===== src/rtl/jet_gfx_pkg.sv =====
// Shared sprite-ROM geometry, response tag type and index decoding for the jet draw path.
package jet_gfx_pkg;

   localparam int unsigned SPRITE_W      = 80;
   localparam int unsigned SPRITE_H      = 80;
   localparam int unsigned SPRITE_DEPTH  = SPRITE_W * SPRITE_H;
   localparam int unsigned SPRITE_ADDR_W = 13;
   localparam int unsigned SPRITE_DATA_W = 4;

   // Tags are sized for the largest supported requester count.
   localparam int unsigned MAX_REQ = 8;
   localparam int unsigned IDX_W   = $clog2(MAX_REQ);

   typedef struct packed {
      logic             valid;
      logic [IDX_W-1:0] idx;
   } tag_t;

   function automatic logic [MAX_REQ-1:0] onehot(input logic [IDX_W-1:0] idx);
      logic [MAX_REQ-1:0] oh;
      oh      = '0;
      oh[idx] = 1'b1;
      return oh;
   endfunction

endpackage


===== src/rtl/rr_pick.sv =====
// Combinational round-robin picker: first set request at or above the pointer, wrapping.
module rr_pick
   import jet_gfx_pkg::*;
#(
   parameter  int unsigned NUM_REQ = 3,
   localparam int unsigned PTR_W   = $clog2(NUM_REQ)
) (
   input  logic [NUM_REQ-1:0] req,
   input  logic [PTR_W-1:0]   ptr,
   output logic [NUM_REQ-1:0] gnt,
   output logic [PTR_W-1:0]   winner,
   output logic               any
);

   localparam logic [PTR_W:0] NREQ = (PTR_W + 1)'(NUM_REQ);

   logic [PTR_W:0]   sum;
   logic [PTR_W-1:0] idx;

   always_comb begin
      gnt    = '0;
      winner = '0;
      any    = 1'b0;
      sum    = '0;
      idx    = '0;
      for (int k = 0; k < int'(NUM_REQ); k++) begin
         // Explicit wrap so non-power-of-two counts never index past NUM_REQ-1.
         sum = {1'b0, ptr} + (PTR_W + 1)'(k);
         if (sum >= NREQ) begin
            sum = sum - NREQ;
         end
         idx = sum[PTR_W-1:0];
         if (!any && req[idx]) begin
            any      = 1'b1;
            winner   = idx;
            gnt[idx] = 1'b1;
         end
      end
   end

endmodule


===== src/rtl/jet_rom_arbiter.sv =====
// Round-robin sharing of one synchronous sprite ROM between NUM_REQ renderers, with
// responses steered back through a tag pipeline matched to the ROM latency.
module jet_rom_arbiter
   import jet_gfx_pkg::*;
#(
   parameter int unsigned NUM_REQ = 3,
   parameter int unsigned ADDR_W  = SPRITE_ADDR_W,
   parameter int unsigned DATA_W  = SPRITE_DATA_W,
   parameter int unsigned ROM_LAT = 1
) (
   input  logic                      vga_clk,
   input  logic                      reset,
   input  logic                      en,
   input  logic [NUM_REQ-1:0]        req,
   input  logic [NUM_REQ*ADDR_W-1:0] req_addr,
   output logic [NUM_REQ-1:0]        gnt,
   output logic [NUM_REQ-1:0]        rsp_valid,
   output logic [DATA_W-1:0]         rsp_data,
   output logic [ADDR_W-1:0]         rom_address,
   input  logic [DATA_W-1:0]         rom_q,
   output logic                      busy
);

   localparam int unsigned PTR_W = $clog2(NUM_REQ);
   localparam int unsigned NSTG  = ROM_LAT + 1;

   logic [PTR_W-1:0]   ptr_q;
   logic [PTR_W-1:0]   ptr_d;
   logic [PTR_W-1:0]   winner;
   logic               any;
   logic [NUM_REQ-1:0] req_eff;
   logic [ADDR_W-1:0]  addr_arr [NUM_REQ];
   tag_t               head_tag;
   tag_t               stage_q [NSTG];
   logic [NUM_REQ-1:0] rsp_oh;

   for (genvar i = 0; i < int'(NUM_REQ); i++) begin : g_addr
      assign addr_arr[i] = req_addr[i*ADDR_W +: ADDR_W];
   end

   // Reset also masks requests so no grant is shown while the pipeline is being cleared.
   assign req_eff = req & {NUM_REQ{en & ~reset}};

   rr_pick #(
      .NUM_REQ(NUM_REQ)
   ) u_pick (
      .req   (req_eff),
      .ptr   (ptr_q),
      .gnt   (gnt),
      .winner(winner),
      .any   (any)
   );

   always_comb begin
      ptr_d = ptr_q;
      if (any) begin
         ptr_d = (winner == PTR_W'(NUM_REQ - 1)) ? '0 : winner + PTR_W'(1);
      end
   end

   assign head_tag.valid = any;
   assign head_tag.idx   = IDX_W'(winner);
   assign rsp_oh         = NUM_REQ'(onehot(stage_q[NSTG-1].idx));

   always_ff @(posedge vga_clk or posedge reset) begin
      if (reset) begin
         ptr_q       <= '0;
         rom_address <= '0;
         rsp_valid   <= '0;
         rsp_data    <= '0;
         for (int s = 0; s < int'(NSTG); s++) begin
            stage_q[s] <= '0;
         end
      end else begin
         ptr_q <= ptr_d;
         if (any) begin
            rom_address <= addr_arr[winner];
         end
         stage_q[0] <= head_tag;
         for (int s = 1; s < int'(NSTG); s++) begin
            stage_q[s] <= stage_q[s-1];
         end
         // Last stage lines up with rom_q for the address issued ROM_LAT+1 edges ago.
         rsp_valid <= stage_q[NSTG-1].valid ? rsp_oh : '0;
         if (stage_q[NSTG-1].valid) begin
            rsp_data <= rom_q;
         end
      end
   end

   always_comb begin
      busy = 1'b0;
      for (int s = 0; s < int'(NSTG); s++) begin
         busy = busy | stage_q[s].valid;
      end
   end

endmodule


===== config.mk =====
export PLATFORM = asap7
export DESIGN_NAME = jet_rom_arbiter
export DESIGN_NICKNAME = d
export VERILOG_FILES = /design/src/rtl/jet_gfx_pkg.sv /design/src/rtl/rr_pick.sv /design/src/rtl/jet_rom_arbiter.sv
export SDC_FILE = /design/constraint.sdc
export NUM_CORES = 1
export LEC_CHECK = 0
export ABC_AREA = 0
export BUFFER_PORTS_ARGS = -buffer_cell BUFx2_ASAP7_75t_R
export CORE_ASPECT_RATIO = 1.2
export CORE_MARGIN = 0.75
export CORE_UTILIZATION = 40
export CORNER = TC
export CTS_CLUSTER_SIZE = 40
export DETAILED_ROUTE_END_ITERATION = 7
export GPL_TIMING_DRIVEN = 0
export PLACE_DENSITY = 0.72
export SLEW_MARGIN = 30
export SYNTH_ARGS = -nofsm -noshare
export SYNTH_HDL_FRONTEND = slang
export SYNTH_SLANG_ARGS = --single-unit

===== constraint.sdc =====
# times in ps, capacitances in fF
create_clock -name vga_clk -period 310 [get_ports vga_clk]
set_input_delay 31 -clock vga_clk [delete_from_list [all_inputs] [get_ports vga_clk]]
set_output_delay 31 -clock vga_clk [all_outputs]
set_load 2 [all_outputs]

==> results_tabular.tex, run 1 <==
\begin{tabular}{lr}
\hline
Metric & Value \\
\hline
\multicolumn{2}{l}{\textbf{STA}} \\
\quad Total negative slack & -16.2 ps \\
\quad Maximum clock rate & 3110 MHz \\
\quad Slew Limit Fails & 0 \\
\quad Hold violation total from the final report & 0 \\
\quad Post-layout worst setup margin & -11.2 ps \\
\quad Unrepaired setup endpoints after global routing & true \\
\quad Final setup violation count & 2 \\
\quad Worst Hold Slack & 3.53 ps \\
\quad Worst slew slack as a fraction of its limit & 0.573 \\
\quad Final critical-path share of the clock period & 1.04 \\
\quad Post-layout min period & 321 ps \\
\quad Slew @ Worst Pin & 137 ps \\
\quad Largest clock skew in the final design & 5.69 ps \\
\multicolumn{2}{l}{\textbf{Final layout}} \\
\quad Proportion of layout cells with a drive suffix above 1 & 0.496 \\
\quad Synth-to-layout area growth & 46.1\% \\
\quad Filler-free cell count of the finished design & 326 \\
\quad Final core utilization & 0.601 \\
\quad Diodes inserted & 0 \\
\quad Nets & 318 \\
\multicolumn{2}{l}{\textbf{Run status}} \\
\quad Violated checks & setup timing \\
\quad Status & finished with violations \\
\multicolumn{2}{l}{\textbf{Clock network}} \\
\quad CTS sink count & 28 \\
\quad Clock buffer depth & 2 \\
\quad Clock root buffer & BUFx2\_ASAP7\_75t\_R \\
\quad H-tree depth reported by CTS & 1 \\
\quad Clock tree from TritonCTS & built \\
\quad Clock transition at the registers of the reported paths & 48 ps \\
\quad CTS Buf Count & 3 \\
\quad Clock latency on the worst-skew pair & 52 ps \\
\multicolumn{2}{l}{\textbf{Logic synthesis}} \\
\quad Post-Syn Area per Cell & 0.140 µm² \\
\quad Area fraction in and, or, nand and nor cells after synthesis & 0.195 \\
\quad XOR/XNOR share of the synthesized area & 0.00756 \\
\quad Commonest cells in the synthesized netlist & INVx1\_ASAP7\_75t\_R (34), DFFASRHQNx1\_ASAP7\_75t\_R (28), AND2x2\_ASAP7\_75t\_R (19) \\
\quad Post-Syn Area & 21.2 µm² \\
\quad Top cells by area in the synthesized netlist & DFFASRHQNx1\_ASAP7\_75t\_R (50\%), AND2x2\_ASAP7\_75t\_R (7.8\%), AND3x1\_ASAP7\_75t\_R (7.4\%), AO21x1\_ASAP7\_75t\_R (7.4\%), INVx1\_ASAP7\_75t\_R (7.0\%) \\
\quad Dominant register cell in the synthesized netlist & DFFASRHQNx1\_ASAP7\_75t\_R \\
\quad Combinational family with the most area after synthesis & simple AND/OR/NAND/NOR gates \\
\quad Gate Count Post-Synth & 151 \\
\quad Sequential area share after synthesis & 0.500 \\
\quad Post-synthesis sequential element count & 28 \\
\quad Proportion of register bits with asynchronous set or reset after synthesis & 1.00 \\
\quad Share of the synthesized area in the top cell type & 0.500 \\
\quad Most repeated cell in the gate-level netlist after synthesis & INVx1\_ASAP7\_75t\_R \\
\quad Dominant cell type by area after synthesis & DFFASRHQNx1\_ASAP7\_75t\_R \\
\quad Complex-gate fraction of the synthesized area & 0.188 \\
\quad Adder-Cell Fraction of Synth Area & 0 \\
\quad Yosys warning total & 1 \\
\quad Count of distinct cell types in the synthesized netlist & 21 \\
\multicolumn{2}{l}{\textbf{Flow run}} \\
\quad Total of max-cap violations & 0 \\
\multicolumn{2}{l}{\textbf{Routing}} \\
\quad Per-cell via count in the routed design & 5.57 \\
\quad DRC violations left & 0 \\
\quad Total iterations of the first detailed-routing run & 4 \\
\quad Vias & 1815 \\
\quad Average routed wire per standard cell & 1.46 µm \\
\quad Final Routed Wirelength & 477 µm \\
\quad DRT M2 WL & 167 µm \\
\quad Total M4 wirelength after detailed routing & 46 µm \\
\quad Number of nets with antenna violations after detailed routing & 0 \\
\quad Initial DRC Count & 55 \\
\quad Wire length on M3 & 236 µm \\
\multicolumn{2}{l}{\textbf{Floorplanning}} \\
\quad Initial Util & 0.411 \\
\quad Ports & 73 \\
\quad Die boundary width & 8.15 µm \\
\quad Number of placement rows & 29 \\
\quad Vertical die dimension & 9.48 µm \\
\quad Area enclosed by the die boundary & 77.2 µm² \\
\quad Placeable core region & 51.6 µm² \\
\multicolumn{2}{l}{\textbf{Min path}} \\
\quad Hold Path Class & in2async \\
\multicolumn{2}{l}{\textbf{Setup path}} \\
\quad Crit path arrival time & 290 ps \\
\quad Sum of buffers and inverters on the critical path & 1 \\
\quad Maximum fanout encountered on the critical timing path & 3 \\
\quad Critical Path Slowest Stage Cell & DFFASRHQNx1\_ASAP7\_75t\_R \\
\quad Endpoint required time on the critical path & 279 ps \\
\quad Critical Path End Type & primary output \\
\quad Crit Path Class & reg2out \\
\quad Startpoint kind of the worst setup timing path & flop \\
\quad Worst path top cell family by delay & flip-flops \\
\quad Origin of the worst setup path & ptr\_q[1]\$\_DFFE\_PP0P\_ \\
\quad Ordered list of cells on the worst path & XOR2x2 -> OR4x1 -> OA211x2 -> NOR2x2 -> AND2x4 -> BUFx6f \\
\quad Largest stage delay on the critical path & 74 ps \\
\quad FF-to-FF Start & ptr\_q[0]\$\_DFFE\_PP0P\_ \\
\multicolumn{2}{l}{\textbf{Place}} \\
\quad HPWL Detailed & 363 µm \\
\quad Cell count after placement & 308 \\
\quad Number of port buffers & 72 \\
\quad Final weighted congestion in routability-driven placement & 0.520 \\
\quad Worst slack, placed & -19.3 ps \\
\multicolumn{2}{l}{\textbf{GRT}} \\
\quad Grt total ovfl & 0 \\
\quad First-pass GRT wire length & 785 µm \\
\quad Via count of the first global-routing pass & 1930 \\
\quad Gr usage total & 0.0779 \\
\quad Largest net degree at the start of global routing & 32 \\
\multicolumn{2}{l}{\textbf{Pwr}} \\
\quad Worst IR Drop VDD & 1990 µV \\
\quad Static Leak & 22.3 nW \\
\quad P per Cell Area & 7660 nW/µm² \\
\hline
\end{tabular}
-- stage by stage --
stage | total power [mW] | area (µm²)
2_1_floorplan | 0.161 | 22.4
3_3_place_gp | 0.191 | 29.3
3_5_place_dp | 0.192 | 29.3
4_1_cts | 0.239 | 30.9
5_1_grt | 0.247 | 31.0
6_report | 0.238 | 31.0
-- final cells by class --
cell class | count | area, µm²
plain buffers | 2 | 0.146
well taps | 58 | 1.69
clock inverters | 1 | 0.0729
flip-flops and latches | 28 | 10.6
tie cells | 28 | 1.22
fillers | 316 | 20.6
multi-input cells | 81 | 8.40
repair buffers | 91 | 7.12
clock buffers | 3 | 0.219
inverters | 34 | 1.52
-- repair_timing --
action,CTS,global route
hold buffers,5,0
resized for setup,9,6
endpoints found under the hold margin,5,0
pin swaps,6,5
setup buffers,10,4
setup endpoints to repair,11,6
-- kinds of logic after synthesis --
kind of cell	count (synthesis)
other cells	1
flops	28
buf+inv	41
simple gates	46
xor+xnor	1
compound gates	34
-- per-layer routing --
layer  track usage  vias to the layer above  share of wire
M1               -                      704              -
M2           0.152                      963           0.35
M3           0.172                      111           0.49
M4          0.0268                       37          0.096
M5          0.0272                        0          0.057
M6               0                        0              0
M7               0                        -              0
-- cells in the final DEF (no fill, tap or decap), drive strengths merged --
master,n
AND3,18
AOI21,1
NAND2,3
AND4,1
INV,35
AND2,19
OR4,2
XOR2,1
OA211,1
OR3,2
BUF,96
TIEHI,28
NOR2,1
AO21,18
DFFASRHQN,28
AO22,1
AO221,13
-- state kept, by name, indices dropped and copies added, names as in the netlist --
name,flops
ptr_q,2
rom_address,13
rsp_data,4
rsp_valid,3
stage_q,6
-- power by group --
group | switching, mW | total (mW) | internal, mW
registers | 0.00535 | 0.104 | 0.0989
clock network | 0.0318 | 0.0433 | 0.0115
logic | 0.0417 | 0.0900 | 0.0483
-- final timing paths --
kind	endpoint	slack (ps)	depth (start not counted)
worst max-delay path	gnt[0]	-11	6
worst min register to register	stage_q[0]$_DFF_PP0_	43	1
worst max register to register	rom_address[3]$_DFFE_PP0P_	9	8
worst min-delay path	ptr_q[0]$_DFFE_PP0P_	4	2
max in group asynchronous	rom_address[8]$_DFFE_PP0P_	270	2
min in group vga_clk	rsp_data[2]$_DFFE_PP0P_	7	3
No activity file was read; power rests on OpenSTA's default activity.
==> inputs of run 2 (changes only) <==
--- a/config.mk
+++ b/config.mk
@@ -15,6 +15,7 @@
 export DETAILED_ROUTE_END_ITERATION = 7
 export GPL_TIMING_DRIVEN = 0
 export PLACE_DENSITY = 0.72
+export RECOVER_POWER = 100
 export SLEW_MARGIN = 30
 export SYNTH_ARGS = -nofsm -noshare
 export SYNTH_HDL_FRONTEND = slang
==> results_tabular.tex, run 2 (same netlist as run 1, synthesis figures left out) <==
\begin{tabular}{lr}
\hline
Metric & Value \\
\hline
\multicolumn{2}{l}{\textbf{Setup path}} \\
\quad FF-to-FF Start & ptr\_q[0]\$\_DFFE\_PP0P\_ \\
\quad Endpoint required time on the critical path & 279 ps \\
\quad Ordered list of cells on the worst path & XOR2x2 -> OR4x1 -> OA211x2 -> NOR2x2 -> AND2x4 -> BUFx6f \\
\quad Largest stage delay on the critical path & 74 ps \\
\quad Critical Path Slowest Stage Cell & DFFASRHQNx1\_ASAP7\_75t\_R \\
\quad Maximum fanout encountered on the critical timing path & 3 \\
\quad Critical Path End Type & primary output \\
\quad Startpoint kind of the worst setup timing path & flop \\
\quad Crit Path Class & reg2out \\
\quad Worst-case register-to-register setup slack & 5 ps \\
\quad Crit path arrival time & 290 ps \\
\quad Destination of the worst register-to-register timing path & rom\_address[3]\$\_DFFE\_PP0P\_ \\
\quad Cells on worst reg2reg path & 8 \\
\multicolumn{2}{l}{\textbf{Routing}} \\
\quad Final Routed Wirelength & 477 µm \\
\quad DRC violations left & 0 \\
\quad Per-cell via count in the routed design & 5.56 \\
\quad Total iterations of the first detailed-routing run & 4 \\
\quad Average routed wire per standard cell & 1.46 µm \\
\quad Vias & 1812 \\
\quad Number of nets with antenna violations after detailed routing & 0 \\
\quad Initial DRC Count & 53 \\
\multicolumn{2}{l}{\textbf{STA}} \\
\quad Post-layout worst setup margin & -11.2 ps \\
\quad Worst Hold Slack & 3.55 ps \\
\quad Maximum clock rate & 3110 MHz \\
\quad Final setup violation count & 2 \\
\quad Worst slew slack as a fraction of its limit & 0.574 \\
\quad Unrepaired setup endpoints after global routing & true \\
\quad Hold violation total from the final report & 0 \\
\quad Post-layout min period & 321 ps \\
\quad Largest clock skew in the final design & 5.69 ps \\
\quad Slew @ Worst Pin & 136 ps \\
\quad Slew Limit Fails & 0 \\
\quad Final critical-path share of the clock period & 1.04 \\
\multicolumn{2}{l}{\textbf{Floorplanning}} \\
\quad Initial Util & 0.411 \\
\quad Area enclosed by the die boundary & 77.2 µm² \\
\quad Number of placement rows & 29 \\
\quad Ports & 73 \\
\quad Die boundary width & 8.15 µm \\
\quad Placeable core region & 51.6 µm² \\
\quad Vertical die dimension & 9.48 µm \\
\multicolumn{2}{l}{\textbf{Pwr}} \\
\quad Net switching share of the total power & 0.333 \\
\quad Net switching power & 0.0789 mW \\
\quad Static Leak & 22.1 nW \\
\quad Gate power share & 0.378 \\
\quad Part of the total power dissipated in sequential elements & 0.439 \\
\quad Worst IR Drop VDD & 1990 µV \\
\quad P per Cell Area & 7660 nW/µm² \\
\quad Internal power & 0.158 mW \\
\quad Power share of the clock group & 0.183 \\
\multicolumn{2}{l}{\textbf{Final layout}} \\
\quad Diodes inserted & 0 \\
\quad Flip-flop count of the largest register after layout & 13 \\
\quad Register name with the most flops & rom\_address \\
\quad Filler-free cell count of the finished design & 326 \\
\quad Nets & 318 \\
\quad Proportion of layout cells with a drive suffix above 1 & 0.496 \\
\quad Largest registers ranked by flip-flop count & rom\_address: 13 flops, stage\_q: 6 flops, rsp\_data: 4 flops \\
\quad Synth-to-layout area growth & 45.9\% \\
\quad Top library cells by usage in the layout, fill and taps aside & BUFx2\_ASAP7\_75t\_R (82), INVx1\_ASAP7\_75t\_R (32), DFFASRHQNx1\_ASAP7\_75t\_R (28), TIEHIx1\_ASAP7\_75t\_R (28) \\
\quad Post-route design area & 31.0 µm² \\
\quad Final core utilization & 0.600 \\
\quad Most common cell after layout, fill and taps aside & BUFx2\_ASAP7\_75t\_R \\
\multicolumn{2}{l}{\textbf{Clock network}} \\
\quad Clock buffer depth & 2 \\
\quad Clock tree from TritonCTS & built \\
\quad Clock transition at the registers of the reported paths & 48 ps \\
\quad CTS sink count & 28 \\
\quad Clock latency on the worst-skew pair & 52 ps \\
\quad H-tree depth reported by CTS & 1 \\
\quad CTS Buf Count & 3 \\
\quad Clock root buffer & BUFx2\_ASAP7\_75t\_R \\
\multicolumn{2}{l}{\textbf{Place}} \\
\quad Cell count after placement & 308 \\
\quad Final weighted congestion in routability-driven placement & 0.520 \\
\quad Total cell area at the placement stage & 29.3 µm² \\
\quad Number of port buffers & 72 \\
\quad HPWL Detailed & 363 µm \\
\multicolumn{2}{l}{\textbf{GRT}} \\
\quad Grt total ovfl & 0 \\
\quad First-pass GRT wire length & 785 µm \\
\quad Gr usage total & 0.0779 \\
\quad Largest net degree at the start of global routing & 32 \\
\quad Via count of the first global-routing pass & 1930 \\
\multicolumn{2}{l}{\textbf{Run status}} \\
\quad Violated checks & setup timing \\
\quad Status & finished with violations \\
\multicolumn{2}{l}{\textbf{Min path}} \\
\quad Hold Path Class & in2async \\
\multicolumn{2}{l}{\textbf{Flow run}} \\
\quad Total of max-cap violations & 0 \\
\hline
\end{tabular}
==> run 2: cell count changes in the layout (fill, tap and decap cells not counted) <==
cell | before | now
BUFx2_ASAP7_75t_R | 79 | 82
BUFx3_ASAP7_75t_R | 13 | 10
==> run 2: how the worst max path moves through the flow <==
| stage | end | from | cells after the start | slack [ps] |
|---|---|---|---|---|
| 6_report | gnt[0] | ptr_q[1]$_DFFE_PP0P_ | 6 | -11 |
| 5_1_grt | gnt[0] | ptr_q[1]$_DFFE_PP0P_ | 6 | -19 |
| 4_1_cts | gnt[2] | ptr_q[0]$_DFFE_PP0P_ | 6 | -25 |
| 3_5_place_dp | gnt[0] | ptr_q[0]$_DFFE_PP0P_ | 8 | -19 |
| 3_3_place_gp | gnt[0] | ptr_q[0]$_DFFE_PP0P_ | 8 | -21 |
| 2_1_floorplan | gnt[0] | ptr_q[0]$_DFFE_PP0P_ | 7 | 13 |
==> run 2: routing by layer <==
layer,track usage,wire (µm)
M7,0,0
M6,0,0
M5,0.0272,27
M4,0.0268,46
M3,0.172,236
M2,0.152,167
==> run 2: stage by stage <==
stage / TNS [ps] / worst slack, ps / power, mW
after floorplan: 0 / 13.3 / 0.161
after detailed placement: -31.2 / -19.3 / 0.192
final: -16.2 / -11.2 / 0.237
after global routing: -38.7 / -18.8 / 0.246
after global placement: -30.8 / -20.6 / 0.191
after CTS: -48.5 / -24.8 / 0.239
==> run 2: timing repair <==
action,4_1_cts,5_1_grt
hold endpoints to repair,5,0
setup endpoints to repair,11,6
pin swaps,6,5
hold buffers,5,0
resized for setup,9,6
gates cloned,0,0
setup buffers,10,4
==> run 2: power groups by stage <==
stage,clock network (mW),logic [mW],registers [mW]
global placement,0,0.0828,0.108
detailed placement,0,0.0836,0.108
global route,0.0466,0.0947,0.105
CTS,0.0441,0.0904,0.104
floorplan,0,0.0533,0.107
finish,0.0433,0.0896,0.104
==> run 2: critical path, delay by kind of cell, from the launching register on <==
family	cells	cell delay [ps]
and+or+nand+nor	3	70
buffers and inverters	1	15
AOI/OAI and AO/OA	1	44
DFF	1	74
xor gates and xnor gates	1	33
==> run 2: layout make-up <==
class / instances / area, µm²
Fill cell: 319 / 20.6
Sequential cell: 28 / 10.6
Multi-Input combinational cell: 81 / 8.40
Timing Repair Buffer: 91 / 7.07
Tap cell: 58 / 1.69
Inverter: 34 / 1.52
Tie cell: 28 / 1.22
Clock buffer: 3 / 0.219
Buffer: 2 / 0.146
Clock inverter: 1 / 0.0729
==> inputs of run 3 (changes only) <==
--- a/config.mk
+++ b/config.mk
@@ -14,9 +14,11 @@
 export CTS_CLUSTER_SIZE = 40
 export DETAILED_ROUTE_END_ITERATION = 7
 export GPL_TIMING_DRIVEN = 0
-export PLACE_DENSITY = 0.72
+export PLACE_DENSITY = 0.71
 export RECOVER_POWER = 100
 export SLEW_MARGIN = 30
 export SYNTH_ARGS = -nofsm -noshare
 export SYNTH_HDL_FRONTEND = slang
+export SYNTH_HIERARCHICAL = 1
+export SYNTH_MINIMUM_KEEP_SIZE = 0
 export SYNTH_SLANG_ARGS = --single-unit
==> results_tabular.tex, run 3 <==
\begin{tabular}{lr}
\hline
Metric & Value \\
\hline
\multicolumn{2}{l}{\textbf{Run status}} \\
\quad Status & finished clean \\
\multicolumn{2}{l}{\textbf{Setup path}} \\
\quad Destination of the worst register-to-register timing path & rom\_address[4]\$\_DFFE\_PP0P\_ \\
\quad CP endpoint & rom\_address[4]\$\_DFFE\_PP0P\_ \\
\quad Critical Path Slowest Stage Cell & DFFASRHQNx1\_ASAP7\_75t\_R \\
\quad Worst-case register-to-register setup slack & 15 ps \\
\quad Worst path top cell family by delay & buffers and inverters \\
\quad Cells on worst reg2reg path & 9 \\
\quad Most prevalent standard cell on the critical path & INVx2\_ASAP7\_75t\_R \\
\quad FF-to-FF Start & ptr\_q[0]\$\_DFFE\_PP0P\_ \\
\quad Number of stages on the worst setup path & 9 \\
\quad Sum of buffers and inverters on the critical path & 5 \\
\quad Critical Path End Type & flop \\
\quad Endpoint required time on the critical path & 347 ps \\
\quad Crit Path Class & reg2reg \\
\quad Ordered list of cells on the worst path & INVx2 -> INVx2 -> AO22x1 -> OA21x2 -> BUFx2 -> INVx5 -> BUFx3 -> AO21x1 -> AO221x2 \\
\quad Origin of the worst setup path & ptr\_q[0]\$\_DFFE\_PP0P\_ \\
\quad Startpoint kind of the worst setup timing path & flop \\
\quad Largest stage delay on the critical path & 70 ps \\
\quad Maximum fanout encountered on the critical timing path & 10 \\
\quad Crit path arrival time & 332 ps \\
\multicolumn{2}{l}{\textbf{Final layout}} \\
\quad Largest registers ranked by flip-flop count & rom\_address: 13 flops, stage\_q: 6 flops, rsp\_data: 4 flops \\
\quad Top library cells by usage in the layout, fill and taps aside & BUFx2\_ASAP7\_75t\_R (84), INVx1\_ASAP7\_75t\_R (29), DFFASRHQNx1\_ASAP7\_75t\_R (28), TIEHIx1\_ASAP7\_75t\_R (28), AO21x1\_ASAP7\_75t\_R (19) \\
\quad Flip-flop count of the largest register after layout & 13 \\
\quad Synth-to-layout area growth & 38.8\% \\
\quad Diodes inserted & 0 \\
\quad Post-route design area & 30.5 µm² \\
\quad Final core utilization & 0.577 \\
\quad Most common cell after layout, fill and taps aside & BUFx2\_ASAP7\_75t\_R \\
\quad Nets & 311 \\
\quad Register name with the most flops & rom\_address \\
\quad Filler-free cell count of the finished design & 319 \\
\quad Proportion of layout cells with a drive suffix above 1 & 0.475 \\
\multicolumn{2}{l}{\textbf{Pwr}} \\
\quad Static Leak & 20.8 nW \\
\quad P per Cell Area & 7840 nW/µm² \\
\quad Final Power & 0.239 mW \\
\quad Worst IR Drop VDD & 2000 µV \\
\multicolumn{2}{l}{\textbf{Routing}} \\
\quad DRC violations left & 0 \\
\quad Average routed wire per standard cell & 1.46 µm \\
\quad Initial DRC Count & 34 \\
\quad Per-cell via count in the routed design & 5.53 \\
\quad Total iterations of the first detailed-routing run & 2 \\
\quad Number of nets with antenna violations after detailed routing & 0 \\
\quad Final Routed Wirelength & 467 µm \\
\quad Vias & 1764 \\
\multicolumn{2}{l}{\textbf{STA}} \\
\quad Largest clock skew in the final design & 4.41 ps \\
\quad Post-layout worst setup margin & 15.3 ps \\
\quad Final critical-path share of the clock period & 0.951 \\
\quad Maximum clock rate & 3390 MHz \\
\quad Slew @ Worst Pin & 124 ps \\
\quad Worst Hold Slack & 6.19 ps \\
\quad Final setup violation count & 0 \\
\quad Unrepaired setup endpoints after global routing & false \\
\quad Post-layout min period & 295 ps \\
\quad Total negative slack & 0 ps \\
\quad Slew Limit Fails & 0 \\
\quad Worst slew slack as a fraction of its limit & 0.612 \\
\quad Hold violation total from the final report & 0 \\
\multicolumn{2}{l}{\textbf{Min path}} \\
\quad Hold Path Class & in2reg \\
\multicolumn{2}{l}{\textbf{Clock network}} \\
\quad Clock buffer depth & 2 \\
\quad Clock transition at the registers of the reported paths & 48 ps \\
\quad Post-CTS Repair Setup Buffers & 0 \\
\quad Clock tree from TritonCTS & built \\
\quad CTS sink count & 28 \\
\quad Clock latency on the worst-skew pair & 52 ps \\
\quad CTS Buf Count & 3 \\
\quad Clock root buffer & BUFx2\_ASAP7\_75t\_R \\
\quad H-tree depth reported by CTS & 1 \\
\multicolumn{2}{l}{\textbf{Logic synthesis}} \\
\quad Post-synthesis sequential element count & 28 \\
\quad Share of the synthesized area in the top cell type & 0.483 \\
\quad Top cells by area in the synthesized netlist & DFFASRHQNx1\_ASAP7\_75t\_R (48\%), AO21x1\_ASAP7\_75t\_R (7.6\%), AND2x2\_ASAP7\_75t\_R (6.4\%), AND4x1\_ASAP7\_75t\_R (6.0\%), INVx1\_ASAP7\_75t\_R (6.0\%) \\
\quad Proportion of register bits with asynchronous set or reset after synthesis & 1.00 \\
\quad Adder-Cell Fraction of Synth Area & 0 \\
\quad Area fraction in and, or, nand and nor cells after synthesis & 0.182 \\
\quad Dominant register cell in the synthesized netlist & DFFASRHQNx1\_ASAP7\_75t\_R \\
\quad Gate Count Post-Synth & 153 \\
\quad Post-Syn Area per Cell & 0.144 µm² \\
\quad Count of distinct cell types in the synthesized netlist & 26 \\
\quad Combinational family with the most area after synthesis & compound AO/OA/AOI/OAI gates \\
\quad Most repeated cell in the gate-level netlist after synthesis & INVx1\_ASAP7\_75t\_R \\
\quad Dominant cell type by area after synthesis & DFFASRHQNx1\_ASAP7\_75t\_R \\
\quad Sequential area share after synthesis & 0.483 \\
\quad Complex-gate fraction of the synthesized area & 0.207 \\
\quad Post-Syn Area & 22.0 µm² \\
\quad Commonest cells in the synthesized netlist & INVx1\_ASAP7\_75t\_R (30), DFFASRHQNx1\_ASAP7\_75t\_R (28), AO21x1\_ASAP7\_75t\_R (19) \\
\quad XOR/XNOR share of the synthesized area & 0 \\
\quad Yosys warning total & 33 \\
\multicolumn{2}{l}{\textbf{Place}} \\
\quad Cell count after placement & 310 \\
\quad Worst slack, placed & -38.0 ps \\
\quad HPWL Detailed & 360 µm \\
\quad Number of port buffers & 72 \\
\quad Final weighted congestion in routability-driven placement & 0.533 \\
\quad Total cell area at the placement stage & 30.1 µm² \\
\multicolumn{2}{l}{\textbf{Floorplanning}} \\
\quad Ports & 73 \\
\quad Die boundary width & 8.26 µm \\
\quad Number of placement rows & 29 \\
\quad Placeable core region & 52.9 µm² \\
\quad Initial Util & 0.415 \\
\quad Area enclosed by the die boundary & 79.5 µm² \\
\quad Vertical die dimension & 9.62 µm \\
\multicolumn{2}{l}{\textbf{Flow run}} \\
\quad Total of max-cap violations & 0 \\
\multicolumn{2}{l}{\textbf{GRT}} \\
\quad Via count of the first global-routing pass & 1862 \\
\quad First-pass GRT wire length & 741 µm \\
\quad Largest net degree at the start of global routing & 29 \\
\quad Grt total ovfl & 0 \\
\quad Gr usage total & 0.0741 \\
\hline
\end{tabular}
[run 3: changes by cell type after synthesis, moves of 3 or more]
| cell | before | now |
|---|---|---|
| AND2x2_ASAP7_75t_R | 19 | 16 |
| AND3x1_ASAP7_75t_R | 18 | 9 |
| AND4x1_ASAP7_75t_R | 1 | 13 |
| INVx1_ASAP7_75t_R | 34 | 30 |
| INVx2_ASAP7_75t_R | 0 | 3 |
[run 3: kinds of logic after synthesis]
group / after synthesis
simple gates: 42
other cells: 1
compound gates: 38
buf+inv: 44
flops: 28
[run 3: power by group]
| part | leakage, nW | switching [mW] | internal (mW) |
|---|---|---|---|
| clock network | 0.281 | 0.0327 | 0.0115 |
| registers | 4.60 | 0.00523 | 0.0998 |
| logic | 15.9 | 0.0448 | 0.0449 |
| total | 20.8 | 0.0827 | 0.156 |
[run 3: cell type report]
class	instances	area, µm²
timing repair buffer	77	5.61
clock inverter	1	0.0729
clock buffer	3	0.219
buffer	9	0.860
tie	28	1.22
sequential	28	10.6
inverter	35	1.68
fill	318	22.4
multi-input combinational	80	8.50
tap	58	1.69
[run 3: what timing repair did]
item,in CTS,in global routing
hold buffers,5,0
endpoints found under the hold margin,32,0
gates resized for setup,0,1
endpoints found under the setup margin,0,3
[run 3: worst min-delay path by stage]
stage | startpoint | endpoint | cells past startpoint
5_1_grt | rom_q[1] | rsp_data[1]$_DFFE_PP0P_ | 3
4_1_cts | req_addr[25] | rom_address[12]$_DFFE_PP0P_ | 3
6_report | rom_q[0] | rsp_data[0]$_DFFE_PP0P_ | 3
3_5_place_dp | stage_q[4]$_DFF_PP0_ | stage_q[0]$_DFF_PP0_ | 1
3_3_place_gp | stage_q[4]$_DFF_PP0_ | stage_q[0]$_DFF_PP0_ | 1
2_1_floorplan | reset | ptr_q[0]$_DFFE_PP0P_ | 1
[run 3: metal layers]
metal	track usage	routed length, µm	vias up
M4	0.0243	39	44
M7	0	0	-
M1	-	-	706
M6	0	0	0
M5	0.0337	37	0
M2	0.138	158	908
M3	0.164	232	106
[run 3: worst reg2reg max path, stage delays in order, from the launching register on]
cell and delay (ps):
DFFASRHQNx1_ASAP7_75t_R 70, INVx2_ASAP7_75t_R 17, INVx2_ASAP7_75t_R 13, AO22x1_ASAP7_75t_R 27, OA21x2_ASAP7_75t_R 25, BUFx2_ASAP7_75t_R 30, INVx5_ASAP7_75t_R 18, BUFx3_ASAP7_75t_R 30
AO21x1_ASAP7_75t_R 22, AO221x2_ASAP7_75t_R 27
